==> config.mk <==
export PLATFORM = ihp-sg13g2
export DESIGN_NAME = if_fetch_stage_flat
export DESIGN_NICKNAME = d
export VERILOG_FILES = /design/src/rtl/if_fetch_stage_pkg.sv /design/src/rtl/if_fetch_stage_if.sv /design/src/rtl/if_fetch_stage_if_id_reg.sv /design/src/rtl/if_fetch_stage.sv /design/src/flat_wrapper.sv
export SDC_FILE = /design/constraint.sdc
export NUM_CORES = 1
export LEC_CHECK = 0
export BUFFER_PORTS_ARGS = -buffer_cell sg13g2_buf_2
export CAP_MARGIN = 25
export CORE_AREA = 18 18 136 227
export CTS_CLUSTER_DIAMETER = 30
export DETAILED_ROUTE_END_ITERATION = 16
export DIE_AREA = 0 0 154 245
export HOLD_SLACK_MARGIN = 0.1
export PLACE_DENSITY = 0.79
export SYNTH_ARGS = -nofsm -noshare
export SYNTH_HDL_FRONTEND = slang
export SYNTH_SLANG_ARGS = --single-unit
==> constraint.sdc <==
create_clock -name clk -period 2.8 [get_ports clk]
set_input_delay 0.14 -clock clk [delete_from_list [all_inputs] [get_ports clk]]
set_output_delay 0.14 -clock clk [all_outputs]
set_load 0.02 [all_outputs]
==> src/rtl/if_fetch_stage_pkg.sv <==
// if_pkg: shared types and constants for the instruction-fetch stage
package if_pkg;
  localparam int INS_W = 32;
  localparam logic [31:0] PC_INC = 32'd4;
  typedef enum logic [1:0] {FETCH, WAIT, HOLD, DROP} state_t;
endpackage

==> src/rtl/if_fetch_stage_if.sv <==
// if_fetch_stage_if: instruction-memory ready/valid port (master = fetch stage)
interface if_fetch_stage_if;
  import if_pkg::*;
  logic req;
  logic [31:0] addr;
  logic ready;
  logic rvalid;
  logic [INS_W-1:0] rdata;
  modport master(output req, addr, input ready, rvalid, rdata);
  modport slave(input req, addr, output ready, rvalid, rdata);
endinterface

==> src/rtl/if_fetch_stage_if_id_reg.sv <==
// if_id_reg: IF/ID pipeline register with flush over freeze over load/bubble
module if_id_reg
  import if_pkg::*;
(
  input  logic             clk,
  input  logic             rst,
  input  logic             flush,
  input  logic             freeze,
  input  logic             load,
  input  logic [INS_W-1:0] next_ins,
  input  logic [31:0]      next_pc,
  output logic [INS_W-1:0] ins,
  output logic [31:0]      pc,
  output logic             valid
);
  // flush kills the slot, freeze holds everything, otherwise load or bubble
  always_ff @(posedge clk or posedge rst)
    if (rst) begin
      ins   <= '0;
      pc    <= '0;
      valid <= 1'b0;
    end else if (flush) begin
      valid <= 1'b0;
    end else if (!freeze) begin
      valid <= load;
      if (load) begin
        ins <= next_ins;
        pc  <= next_pc;
      end
    end
endmodule

==> src/rtl/if_fetch_stage.sv <==
// if_fetch_stage: PC, single-outstanding imem fetch, skid buffer, IF/ID output; IF_PERF_CNT_EN adds fetch/squash counters
module if_fetch_stage
  import if_pkg::*;
#(
  parameter logic [31:0] RESET_PC = 32'h0000_0000
) (
  input  logic                  clk,
  input  logic                  rst,
  input  logic                  hazard,
  input  logic                  Branch_taken,
  input  logic [31:0]           Branch_Address,
  if_fetch_stage_if.master      imem,
  output logic [INS_W-1:0]      Ins,
  output logic [31:0]           PC,
  output logic                  valid
`ifdef IF_PERF_CNT_EN
  ,
  output logic [31:0]           fetch_cnt,
  output logic [31:0]           squash_cnt
`endif
);
  state_t state;
  logic [31:0] pc_q;
  logic [31:0] pc_next;
  logic [INS_W-1:0] skid_q;
  logic load;
  assign pc_next   = pc_q + PC_INC;
  assign imem.req  = state == FETCH;
  assign imem.addr = pc_q;
  assign load = !Branch_taken && !hazard && ((state == WAIT && imem.rvalid) || state == HOLD);
  // fetch FSM: one outstanding request, redirect on branch, park data in skid under hazard
  always_ff @(posedge clk or posedge rst)
    if (rst) begin
      state  <= FETCH;
      pc_q   <= RESET_PC;
      skid_q <= '0;
    end else begin
      case (state)
        FETCH: begin
          if (Branch_taken) pc_q <= Branch_Address;
          if (imem.ready) state <= Branch_taken ? DROP : WAIT;
        end
        WAIT: begin
          if (Branch_taken) begin
            pc_q  <= Branch_Address;
            state <= imem.rvalid ? FETCH : DROP;
          end else if (imem.rvalid && hazard) begin
            skid_q <= imem.rdata;
            state  <= HOLD;
          end else if (imem.rvalid) begin
            pc_q  <= pc_next;
            state <= FETCH;
          end
        end
        HOLD: begin
          if (Branch_taken) begin
            pc_q  <= Branch_Address;
            state <= FETCH;
          end else if (!hazard) begin
            pc_q  <= pc_next;
            state <= FETCH;
          end
        end
        DROP: begin
          if (Branch_taken) pc_q <= Branch_Address;
          if (imem.rvalid) state <= FETCH;
        end
      endcase
    end
  if_id_reg u_if_id (
    .clk      (clk),
    .rst      (rst),
    .flush    (Branch_taken),
    .freeze   (hazard),
    .load     (load),
    .next_ins (state == HOLD ? skid_q : imem.rdata),
    .next_pc  (pc_next),
    .ins      (Ins),
    .pc       (PC),
    .valid    (valid)
  );
`ifdef IF_PERF_CNT_EN
  logic squash;
  assign squash = (state == WAIT && imem.rvalid && Branch_taken) ||
                  (state == HOLD && Branch_taken) ||
                  (state == DROP && imem.rvalid);
  // count delivered instructions and branch-discarded responses/skid entries
  always_ff @(posedge clk or posedge rst)
    if (rst) begin
      fetch_cnt  <= '0;
      squash_cnt <= '0;
    end else begin
      if (load) fetch_cnt <= fetch_cnt + 32'd1;
      if (squash) squash_cnt <= squash_cnt + 32'd1;
    end
`endif
endmodule
==> src/flat_wrapper.sv <==
// flat-port wrapper written by rule: the top's interface ports become plain ports
module if_fetch_stage_flat import if_pkg::*;
#(
  parameter logic [31:0] RESET_PC = 32'h0000_0000
)
  (clk, rst, hazard, Branch_taken, Branch_Address, Ins, PC, valid, imem_req, imem_addr, imem_ready, imem_rvalid, imem_rdata);
  if_fetch_stage_if imem_i ();
  input  logic clk;
  input  logic rst;
  input  logic hazard;
  input  logic Branch_taken;
  input  logic [31:0] Branch_Address;
  output logic [INS_W-1:0] Ins;
  output logic [31:0] PC;
  output logic valid;
  output wire logic [$bits(imem_i.req)-1:0] imem_req;
  output wire logic [$bits(imem_i.addr)-1:0] imem_addr;
  input wire logic [$bits(imem_i.ready)-1:0] imem_ready;
  input wire logic [$bits(imem_i.rvalid)-1:0] imem_rvalid;
  input wire logic [$bits(imem_i.rdata)-1:0] imem_rdata;
  assign imem_req = imem_i.req;
  assign imem_addr = imem_i.addr;
  assign imem_i.ready = imem_ready;
  assign imem_i.rvalid = imem_rvalid;
  assign imem_i.rdata = imem_rdata;
  if_fetch_stage #(.RESET_PC(RESET_PC)) u_core (.clk(clk), .rst(rst), .hazard(hazard), .Branch_taken(Branch_taken), .Branch_Address(Branch_Address), .imem(imem_i), .Ins(Ins), .PC(PC), .valid(valid));
endmodule
==> results.json, run 1 <==
{
  "status": "finished, violations left",
  "violations": "max-fanout violations",
  "clk_pin_slew_ps": 20,
  "grt_use_total": 0.105,
  "nWellTaps": 0,
  "layout_setup_ws_ps": 1050,
  "grt_pass1_wl_um": 44700,
  "holdWs_ps": 197,
  "cts_num_sinks": 131,
  "dp_slack_ps": 1100,
  "tightest_slew_ps": 390,
  "vias": 5932,
  "rsz0062_at_grt": "false",
  "timing.fmax_ghz": 0.572,
  "area_growth_pct": 33.2,
  "fin_skew_ps": 14.3,
  "nets": 972,
  "fin_area_mm2": 0.0160,
  "cap_viol_max_count": 0,
  "route.detailed.drc": 0,
  "ant_nets": 0,
  "drive_gt1_frac": 0.245,
  "cts_setup_buffers": 0,
  "crit_type": "reg2reg",
  "cts_tree": "done",
  "ys_types": 34,
  "r2r_end": "u_core.imem.addr[24]",
  "fin_setup_tns_ps": 0,
  "synth_nets": 674,
  "drt-initial-drc-count": 363,
  "grt_overflow_total": 0,
  "crit_required_ps": 3040,
  "initial_core_util": 0.490,
  "netlist_area_mm2": 0.0120,
  "drt-wirelength-per-cell_um": 32.7,
  "diodes": 0,
  "hold_buffers": 69,
  "yosysWarnings": 1,
  "gp_congestion": 0.536,
  "clk_latency_ps": 370,
  "post-dp-hpwl_um": 20800,
  "p_leak_uw": 0.683,
  "die_w_um": 154,
  "r2r_start": "u_core.imem.addr[7]",
  "antenna_found_initial": 0,
  "seq_area_frac_synth": 0.536,
  "peakVddDrop_mv": 7.94,
  "io_buffer_count": 167,
  "die_h_um": 245,
  "root_buffer": "buf_8",
  "r2r_slack_ps": 1050,
  "grt_pass1_vias": 5967,
  "clock_path_buffers": 3,
  "grt_max_degree": 17,
  "relSlewSlack": 0.844,
  "cp-endpoint": "u_core.imem.addr[24]",
  "arrival_ps": 1980,
  "final_cell_mix": "167 x buf_2, 131 x dfrbpq_1, 103 x mux2_1",
  "postPlaceCellArea_mm2": 0.0133,
  "ff2ff_path_depth": 6,
  "period_share": 0.624,
  "drv_fanout": 1,
  "worst-path-max-fanout": 7,
  "ys_seq_elements": 131,
  "ys.flop_type": "dfrbpq_1",
  "core.rowCount": 55,
  "hp-class": "in2reg",
  "drt_pass1_iterations": 4,
  "syn_area_per_cell_um2": 19.8,
  "cp-start-kind": "flip-flop",
  "power-per-cell-area_mw_per_mm2": 551,
  "drv_slew": 0,
  "drt_wl_total_um": 29500,
  "post_cts_resized": 0,
  "h-tree-depth": 5,
  "final_common_cell": "buf_2",
  "hold_viol_final": 0,
  "ios": 168,
  "cp-end-kind": "flip-flop",
  "core_area_mm2": 0.0244,
  "vias_per_cell": 6.57,
  "setup_viol": 0,
  "die_area_mm2": 0.0377,
  "syn_inst": 604,
  "cts_made_buffers": 49,
  "startpoint": "u_core.imem.addr[7]",
  "fin_crit_ps": 1750
}
[flip-flops by register name, indices dropped and copies added, names as in the netlist]
register              count
u_core.u_if_id.pc        32
u_core.imem.addr         32
u_core.u_if_id.valid      1
u_core.u_if_id.ins       32
u_core.skid_q            32
u_core.state              2
[final cells by class]
cell class                 count  area (µm²)
fill                        1086        8500
inverter                      13        70.8
clock inverter                 3        16.3
multi-input combinational    402        4800
clock buffer                  49        1500
timing repair buffer         305        3140
sequential                   131        6420
[Yosys cell counts (4+ instances only)]
| master | count | area [µm²] |
|---|---|---|
| and3_1 | 5 | 63.5 |
| nor2_1 | 22 | 160 |
| dfrbpq_1 | 131 | 6420 |
| a21o_1 | 7 | 88.9 |
| o21ai_1 | 42 | 381 |
| mux2_1 | 103 | 1870 |
| xor2_1 | 7 | 102 |
| nor2b_1 | 5 | 45.4 |
| a21oi_1 | 19 | 172 |
| and2_1 | 5 | 45.4 |
| nand4_1 | 16 | 174 |
| xnor2_1 | 12 | 174 |
| nand2b_1 | 4 | 36.3 |
| inv_1 | 13 | 70.8 |
| buf_4 | 9 | 131 |
| a22oi_1 | 18 | 195 |
| nand3_1 | 51 | 463 |
| buf_2 | 24 | 218 |
| buf_8 | 7 | 165 |
| nand2_1 | 47 | 341 |
| or2_1 | 6 | 54.4 |
| or3_1 | 9 | 114 |
| and4_1 | 5 | 72.6 |
| buf_1 | 17 | 123 |
[report_power, final]
part	internal [µW]	total (µW)	switching [µW]
sequential	3670	4090	418
clock	1690	2410	711
combinational	1060	2290	1240
[stage by stage]
stage / utilization / instances / total power, µW
floorplan: - / 604 / 5540
CTS: 0.653 / 903 / 8750
finish: 0.653 / 903 / 8790
global placement: 0.544 / 782 / 6170
global route: 0.653 / 903 / 9150
detailed placement: 0.544 / 782 / 6270
[per-layer routing]
layer | global-route usage | wire length [µm] | vias to the layer above
Metal3 | 0.149 | 12500 | 219
Metal1 | - | - | 2846
Metal2 | 0.285 | 15700 | 2867
Metal5 | 0 | 0 | -
Metal4 | 0.00357 | 1370 | 0
[worst min path at each step]
stage,slack (ps),end,start,cells after the start
final,200,u_core.state[1],hazard,5
after global routing,220,u_core.skid_q[23],hazard,4
after CTS,180,u_core.state[1],hazard,5
after detailed placement,280,u_core.u_if_id.pc[5],u_core.u_if_id.pc[5],2
after global placement,270,u_core.u_if_id.pc[14],u_core.u_if_id.pc[14],2
after floorplan,220,u_core.state[1],imem_rvalid,1
[logic make-up after synthesis]
group | count (synthesis) | share of synthesized area
mux | 103 | 0.156
compound gates | 90 | 0.0748
flops | 131 | 0.536
simple gates | 190 | 0.147
xor+xnor | 19 | 0.0230
buf+inv | 71 | 0.0629
[worst max-delay path: stages, from the launching register on]
cell,delay (ps)
dfrbpq_1,250
nand3_1,350
nor4_2,350
buf_1,220
nand4_1,230
or3_1,200
nand3_1,40
No activity file was read; power rests on OpenSTA's default activity.
==> inputs of run 2 (changes only) <==
==> constraint.sdc (replaced) <==
create_clock -name clk -period 1.7 [get_ports clk]
set_input_delay 0.085 -clock clk [delete_from_list [all_inputs] [get_ports clk]]
set_output_delay 0.085 -clock clk [all_outputs]
set_load 0.02 [all_outputs]
==> run 2 against run 1 <==
The flow still finishes with violations (max-fanout violations). Core utilization increased by 0.95 points. Power rose by 66%. Die area is the same. Global-route usage grew 0.22 points. Worst setup slack lost 980 ps. Clock-buffer cell count is the same. Cell count increased by 2.4%. Sequential share of layout area fell by 0.58 points. First-iteration DRC count grew 20%. Register-to-register slack got worse by 980 ps. Combinational power grew 70%. Critical path depth grew 2. Critical path type unchanged.
==> results.json, run 2 (synthesis results as in run 1) <==
{
  "status": "finished, violations left",
  "violations": "max-fanout violations",
  "cp_slowest_stage_delay_ps": 410,
  "fin_crit_ps": 1630,
  "wl_metal4_um": 1590,
  "clk_pin_slew_ps": 20,
  "ios": 168,
  "nets": 994,
  "die_area_mm2": 0.0377,
  "post_layout_nonfiller_instances": 925,
  "dp_cells": 800,
  "tightest_slew_ps": 425,
  "grt_pass1_vias": 6088,
  "power.switching_uw": 3930,
  "cp-end-kind": "flip-flop",
  "cts_made_buffers": 49,
  "core.rowCount": 55,
  "initial_core_util": 0.490,
  "die_h_um": 245,
  "p_comb_frac": 0.268,
  "cts_tree": "done",
  "power-per-cell-area_mw_per_mm2": 901,
  "ant_nets": 0,
  "switching_share": 0.270,
  "post-dp-hpwl_um": 21600,
  "hp-class": "reg2reg",
  "cp-start-kind": "flip-flop",
  "wl_metal2_um": 16300,
  "nWellTaps": 0,
  "drt_wl_total_um": 30300,
  "route.detailed.drc": 0,
  "io_buffer_count": 167,
  "peakVddDrop_mv": 10.4,
  "period_share": 0.956,
  "core_area_mm2": 0.0244,
  "gp_congestion": 0.529,
  "die_w_um": 154,
  "grt_overflow_total": 0,
  "grt_max_degree": 17,
  "fin_setup_tns_ps": 0,
  "crit_required_ps": 1940,
  "final_cell_mix": "178 x buf_2, 131 x dfrbpq_1, 103 x mux2_1",
  "drive_gt1_frac": 0.254,
  "cp_slowest_cell": "dlygate4sd3_1",
  "fin_skew_ps": 7.76,
  "cts_num_sinks": 131,
  "rsz0062_at_grt": "false",
  "crit_chain": "nor2_1 > a221oi_1 > buf_2 > buf_1 > buf_1 > a22oi_1 > dlygate4sd3_1 > nand3_1",
  "crit_top_cell": "buf_1",
  "vias_per_cell": 6.49,
  "setup_viol": 0,
  "grt_pass1_wl_um": 45900,
  "worst-path-max-fanout": 7,
  "multi_input_area_mm2": 0.00480,
  "clk_latency_ps": 360,
  "diodes": 0,
  "drv_fanout": 1,
  "cap_viol_max_count": 0,
  "arrival_ps": 1870,
  "h-tree-depth": 5,
  "power.internal_uw": 10600,
  "clock_path_buffers": 3,
  "crit_type": "reg2reg",
  "p_leak_uw": 0.681,
  "nFillCells": 1041,
  "antenna_found_initial": 0,
  "drt-initial-drc-count": 434,
  "final_common_cell": "buf_2",
  "hold_viol_final": 0,
  "power_frac_seq": 0.461,
  "grt_use_total": 0.108,
  "root_buffer": "buf_8",
  "wl_metal3_um": 12300,
  "drt-wirelength-per-cell_um": 32.7,
  "area_growth_pct": 35.2,
  "drv_slew": 0,
  "relSlewSlack": 0.831,
  "drt_pass1_iterations": 4,
  "vias": 6006,
  "p_clk_frac": 0.272,
  "timing.fmax_ghz": 0.615,
  "regArea_mm2": 0.00642
}
==> run 2: changes by cell type in the layout (fill, tap and decap cells not counted), sizes merged <==
| cell | change |
|---|---|
| dlygate4sd3 | +3 |
| buf | +19 |
==> run 2: what timing repair did <==
action / in CTS / in global routing
setup buffers: 0 / 1
endpoints found under the setup margin: 0 / 2
gates resized for setup: 0 / 1
endpoints found under the hold margin: 100 / 0
hold buffers: 72 / 0
==> run 2: per-layer routing <==
layer   vias to the layer above  share of wire  track usage
Metal5                        -              0            0
Metal4                        0          0.052      0.00345
Metal3                      253           0.41        0.150
Metal2                     2851           0.54        0.294
Metal1                     2902              -            -
==> run 2: worst paths after layout <==
check | depth (start not counted) | startpoint | end | slack [ps]
min in group asynchronous | 3 | rst | u_core.u_if_id.pc[14] | 400
max reg2reg | 8 | u_core.state[1] | u_core.imem.addr[25] | 70
min reg2reg | 2 | u_core.u_if_id.pc[7] | u_core.u_if_id.pc[7] | 280
max | 8 | u_core.state[1] | u_core.imem.addr[25] | 70
max in group asynchronous | 5 | rst | u_core.u_if_id.pc[11] | 710
min | 2 | u_core.u_if_id.pc[7] | u_core.u_if_id.pc[7] | 280
==> run 2: power groups by stage <==
stage                     clock network [µW]  registers, µW  logic (µW)
after floorplan                            0           7050        2040
after global placement                     0           6630        3610
after detailed placement                   0           6710        3700
after CTS                               3950           6690        3870
after global routing                    4150           6830        4190
final                                   3960           6720        3900
==> run 2: layout make-up <==
class,instances,area share
Clock buffer,49,0.0929
Clock inverter,3,0.00101
Inverter,13,0.00448
Multi-Input combinational cell,402,0.297
Sequential cell,131,0.396
Timing Repair Buffer,327,0.208
==> run 2: per-stage QoR <==
step	hold slack [ps]	util	worst slack (ps)	total power, µW	instance area, µm²
2_1_floorplan	166	-	261	9090	12000
5_1_grt	265	0.662	12.5	15200	16200
4_1_cts	267	0.662	35.3	14500	16200
3_5_place_dp	263	0.551	197	10400	13500
6_report	282	0.662	74.3	14600	16200
3_3_place_gp	253	0.551	289	10200	13500
==> run 2: worst max-delay path: cells and delay by family (launching register included) <==
| kind | cells | cell delay [ps] |
|---|---|---|
| flip-flops | 1 | 240 |
| AND/OR/NAND/NOR | 2 | 130 |
| buffers and inverters | 4 | 870 |
| AO/OA/AOI/OAI | 2 | 270 |
==> inputs of run 3 (changes only) <==
--- a/config.mk
+++ b/config.mk
@@ -7,12 +7,15 @@
 export LEC_CHECK = 0
 export BUFFER_PORTS_ARGS = -buffer_cell sg13g2_buf_2
 export CAP_MARGIN = 25
-export CORE_AREA = 18 18 136 227
+export CELL_PAD_IN_SITES_DETAIL_PLACEMENT = 2
+export CELL_PAD_IN_SITES_GLOBAL_PLACEMENT = 2
+export CORE_AREA = 18 18 155 260
 export CTS_CLUSTER_DIAMETER = 30
 export DETAILED_ROUTE_END_ITERATION = 16
-export DIE_AREA = 0 0 154 245
+export DIE_AREA = 0 0 173 278
+export GPL_TIMING_DRIVEN = 0
 export HOLD_SLACK_MARGIN = 0.1
-export PLACE_DENSITY = 0.79
+export PLACE_DENSITY = 0.85
 export SYNTH_ARGS = -nofsm -noshare
 export SYNTH_HDL_FRONTEND = slang
 export SYNTH_SLANG_ARGS = --single-unit
==> run 3 against run 2 <==
Die area grew 27%. Clock power grew 1%. Worst setup slack lost 18 ps. Register-to-register slack lost 20 ps. Core utilization shrank 14 points. The flow still finishes with violations (max-fanout violations). Clock skew shrank 0.53 ps. Maximum frequency shrank 1.1%. Routed wire length grew 34%.
==> results.json, run 3 (synthesis results as in run 1) <==
{
  "cts_tree": "done",
  "final_cell_mix": "203 x buf_2, 129 x dfrbpq_1, 103 x mux2_1",
  "post-dp-hpwl_um": 28000,
  "drt_wl_total_um": 40500,
  "cp_slowest_cell": "dfrbpq_2",
  "p_leak_uw": 1.11,
  "die_area_mm2": 0.0481,
  "fin_crit_ps": 1640,
  "drt-initial-drc-count": 362,
  "grt_pass1_vias": 6760,
  "clk_latency_ps": 370,
  "vias": 6329,
  "core.rowCount": 63,
  "core_area_mm2": 0.0325,
  "cp-start-kind": "flip-flop",
  "cp-end-kind": "flip-flop",
  "root_buffer": "buf_8",
  "diodes": 0,
  "route.detailed.drc": 0,
  "nWellTaps": 0,
  "io_buffer_count": 167,
  "crit_top_cell": "buf_4",
  "multi_input_area_mm2": 0.00482,
  "crit_required_ps": 1930,
  "timing.fmax_ghz": 0.608,
  "period_share": 0.967,
  "arrival_ps": 1870,
  "cp_slowest_stage_delay_ps": 210,
  "holdWs_ps": 245,
  "power-per-cell-area_mw_per_mm2": 908,
  "violations": "max-fanout violations",
  "wl_metal3_um": 15200,
  "drive_gt1_frac": 0.305,
  "cts_num_sinks": 131,
  "crit_type": "reg2reg",
  "grt_max_degree": 17,
  "area_growth_pct": 40.4,
  "setup_viol": 0,
  "die_w_um": 173,
  "dp_cells": 827,
  "die_h_um": 278,
  "ant_nets": 0,
  "h-tree-depth": 5,
  "vias_per_cell": 6.58,
  "grt_pass1_wl_um": 58600,
  "wl_metal4_um": 1410,
  "hold_viol_final": 0,
  "post_layout_nonfiller_instances": 962,
  "drt_pass1_iterations": 4,
  "grt_overflow_total": 0,
  "r2r_slack_ps": 60,
  "clk_pin_slew_ps": 20,
  "gp_congestion": 0.548,
  "cts_made_buffers": 49,
  "ios": 168,
  "clock_path_buffers": 3,
  "relSlewSlack": 0.862,
  "regArea_mm2": 0.00642,
  "cap_viol_max_count": 0,
  "status": "finished, violations left",
  "nets": 1031,
  "drv_slew": 0,
  "nFillCells": 1927,
  "final_common_cell": "buf_2",
  "drt-wirelength-per-cell_um": 42.1,
  "grt_use_total": 0.113,
  "fin_skew_ps": 7.23,
  "wl_metal2_um": 23900,
  "crit_chain": "buf_16 > buf_2 > nand4_1 > buf_4 > nor4_2 > buf_4 > buf_4 > nand4_1 > buf_1 > nand3_1 > nand3_1",
  "peakVddDrop_mv": 11.3,
  "dr.max_layer_used": "Metal5",
  "antenna_found_initial": 0,
  "initial_core_util": 0.369,
  "drv_fanout": 1,
  "tightest_slew_ps": 347,
  "worst-path-max-fanout": 8,
  "hp-class": "in2reg"
}
## run 3: cell count changes in the layout (fill, tap and decap cells not counted), sizes merged
cell | before | now
buf | 304 | 344
dlygate4sd3 | 72 | 69
## run 3: final timing paths
| kind | from | endpoint | cells past startpoint |
|---|---|---|---|
| setup / recovery | u_core.imem.addr[2] | u_core.imem.addr[24] | 11 |
| hold / removal | Branch_taken | u_core.imem.addr[10] | 7 |
| setup reg to reg | u_core.imem.addr[2] | u_core.imem.addr[24] | 11 |
| hold reg to reg | u_core.u_if_id.pc[9] | u_core.u_if_id.pc[9] | 2 |
| max in group asynchronous | rst | u_core.u_if_id.ins[31] | 7 |
| min in group asynchronous | rst | u_core.imem.addr[31] | 4 |
## run 3: routing by layer
| layer | track usage | up-vias |
|---|---|---|
| Metal4 | 0.00820 | 2 |
| Metal1 | - | 2976 |
| Metal3 | 0.143 | 137 |
| Metal5 | 0 | - |
| Metal2 | 0.323 | 3214 |
## run 3: worst max-delay path: cells and delay by family, from the launching register on
kind / cells / cell delay, ps
AND/OR/NAND/NOR: 5 / 580
buffers and inverters: 6 / 720
flip-flops: 1 / 210
## run 3: timing repair
| item | CTS | global route |
|---|---|---|
| pin swaps | 5 | 4 |
| setup endpoints to repair | 78 | 68 |
| hold endpoints to repair | 99 | 0 |
| cloned | 0 | 0 |
| gates resized for setup | 18 | 23 |
| hold buffers | 69 | 0 |
| setup buffers | 7 | 8 |
## run 3: power breakdown
group          total [µW]  internal, µW  switching (µW)
sequential           6720          6050             669
combinational        4540          2090            2450
clock                4010          2790            1210
total               15300         10900            4340
## run 3: layout make-up
| class | count | area share |
|---|---|---|
| Clock inverter | 3 | 0.000971 |
| Clock buffer | 49 | 0.0895 |
| Buffer | 57 | 0.0410 |
| Multi-Input combinational cell | 402 | 0.286 |
| Timing Repair Buffer | 307 | 0.196 |
| Sequential cell | 131 | 0.382 |
| Inverter | 13 | 0.00432 |
## run 3: per-stage QoR
stage               setup slack, ps   util  TNS (ps)  total power, µW  area [µm²]
floorplan                       261      -         0             9090       12000
global placement               -279  0.416    -30480            10500       13500
detailed placement             -365  0.428     -8170            10900       13900
CTS                            5.48  0.514         0            15100       16700
global route                  -11.9  0.518     -11.9            15900       16800
finish                         56.6  0.518         0            15300       16800
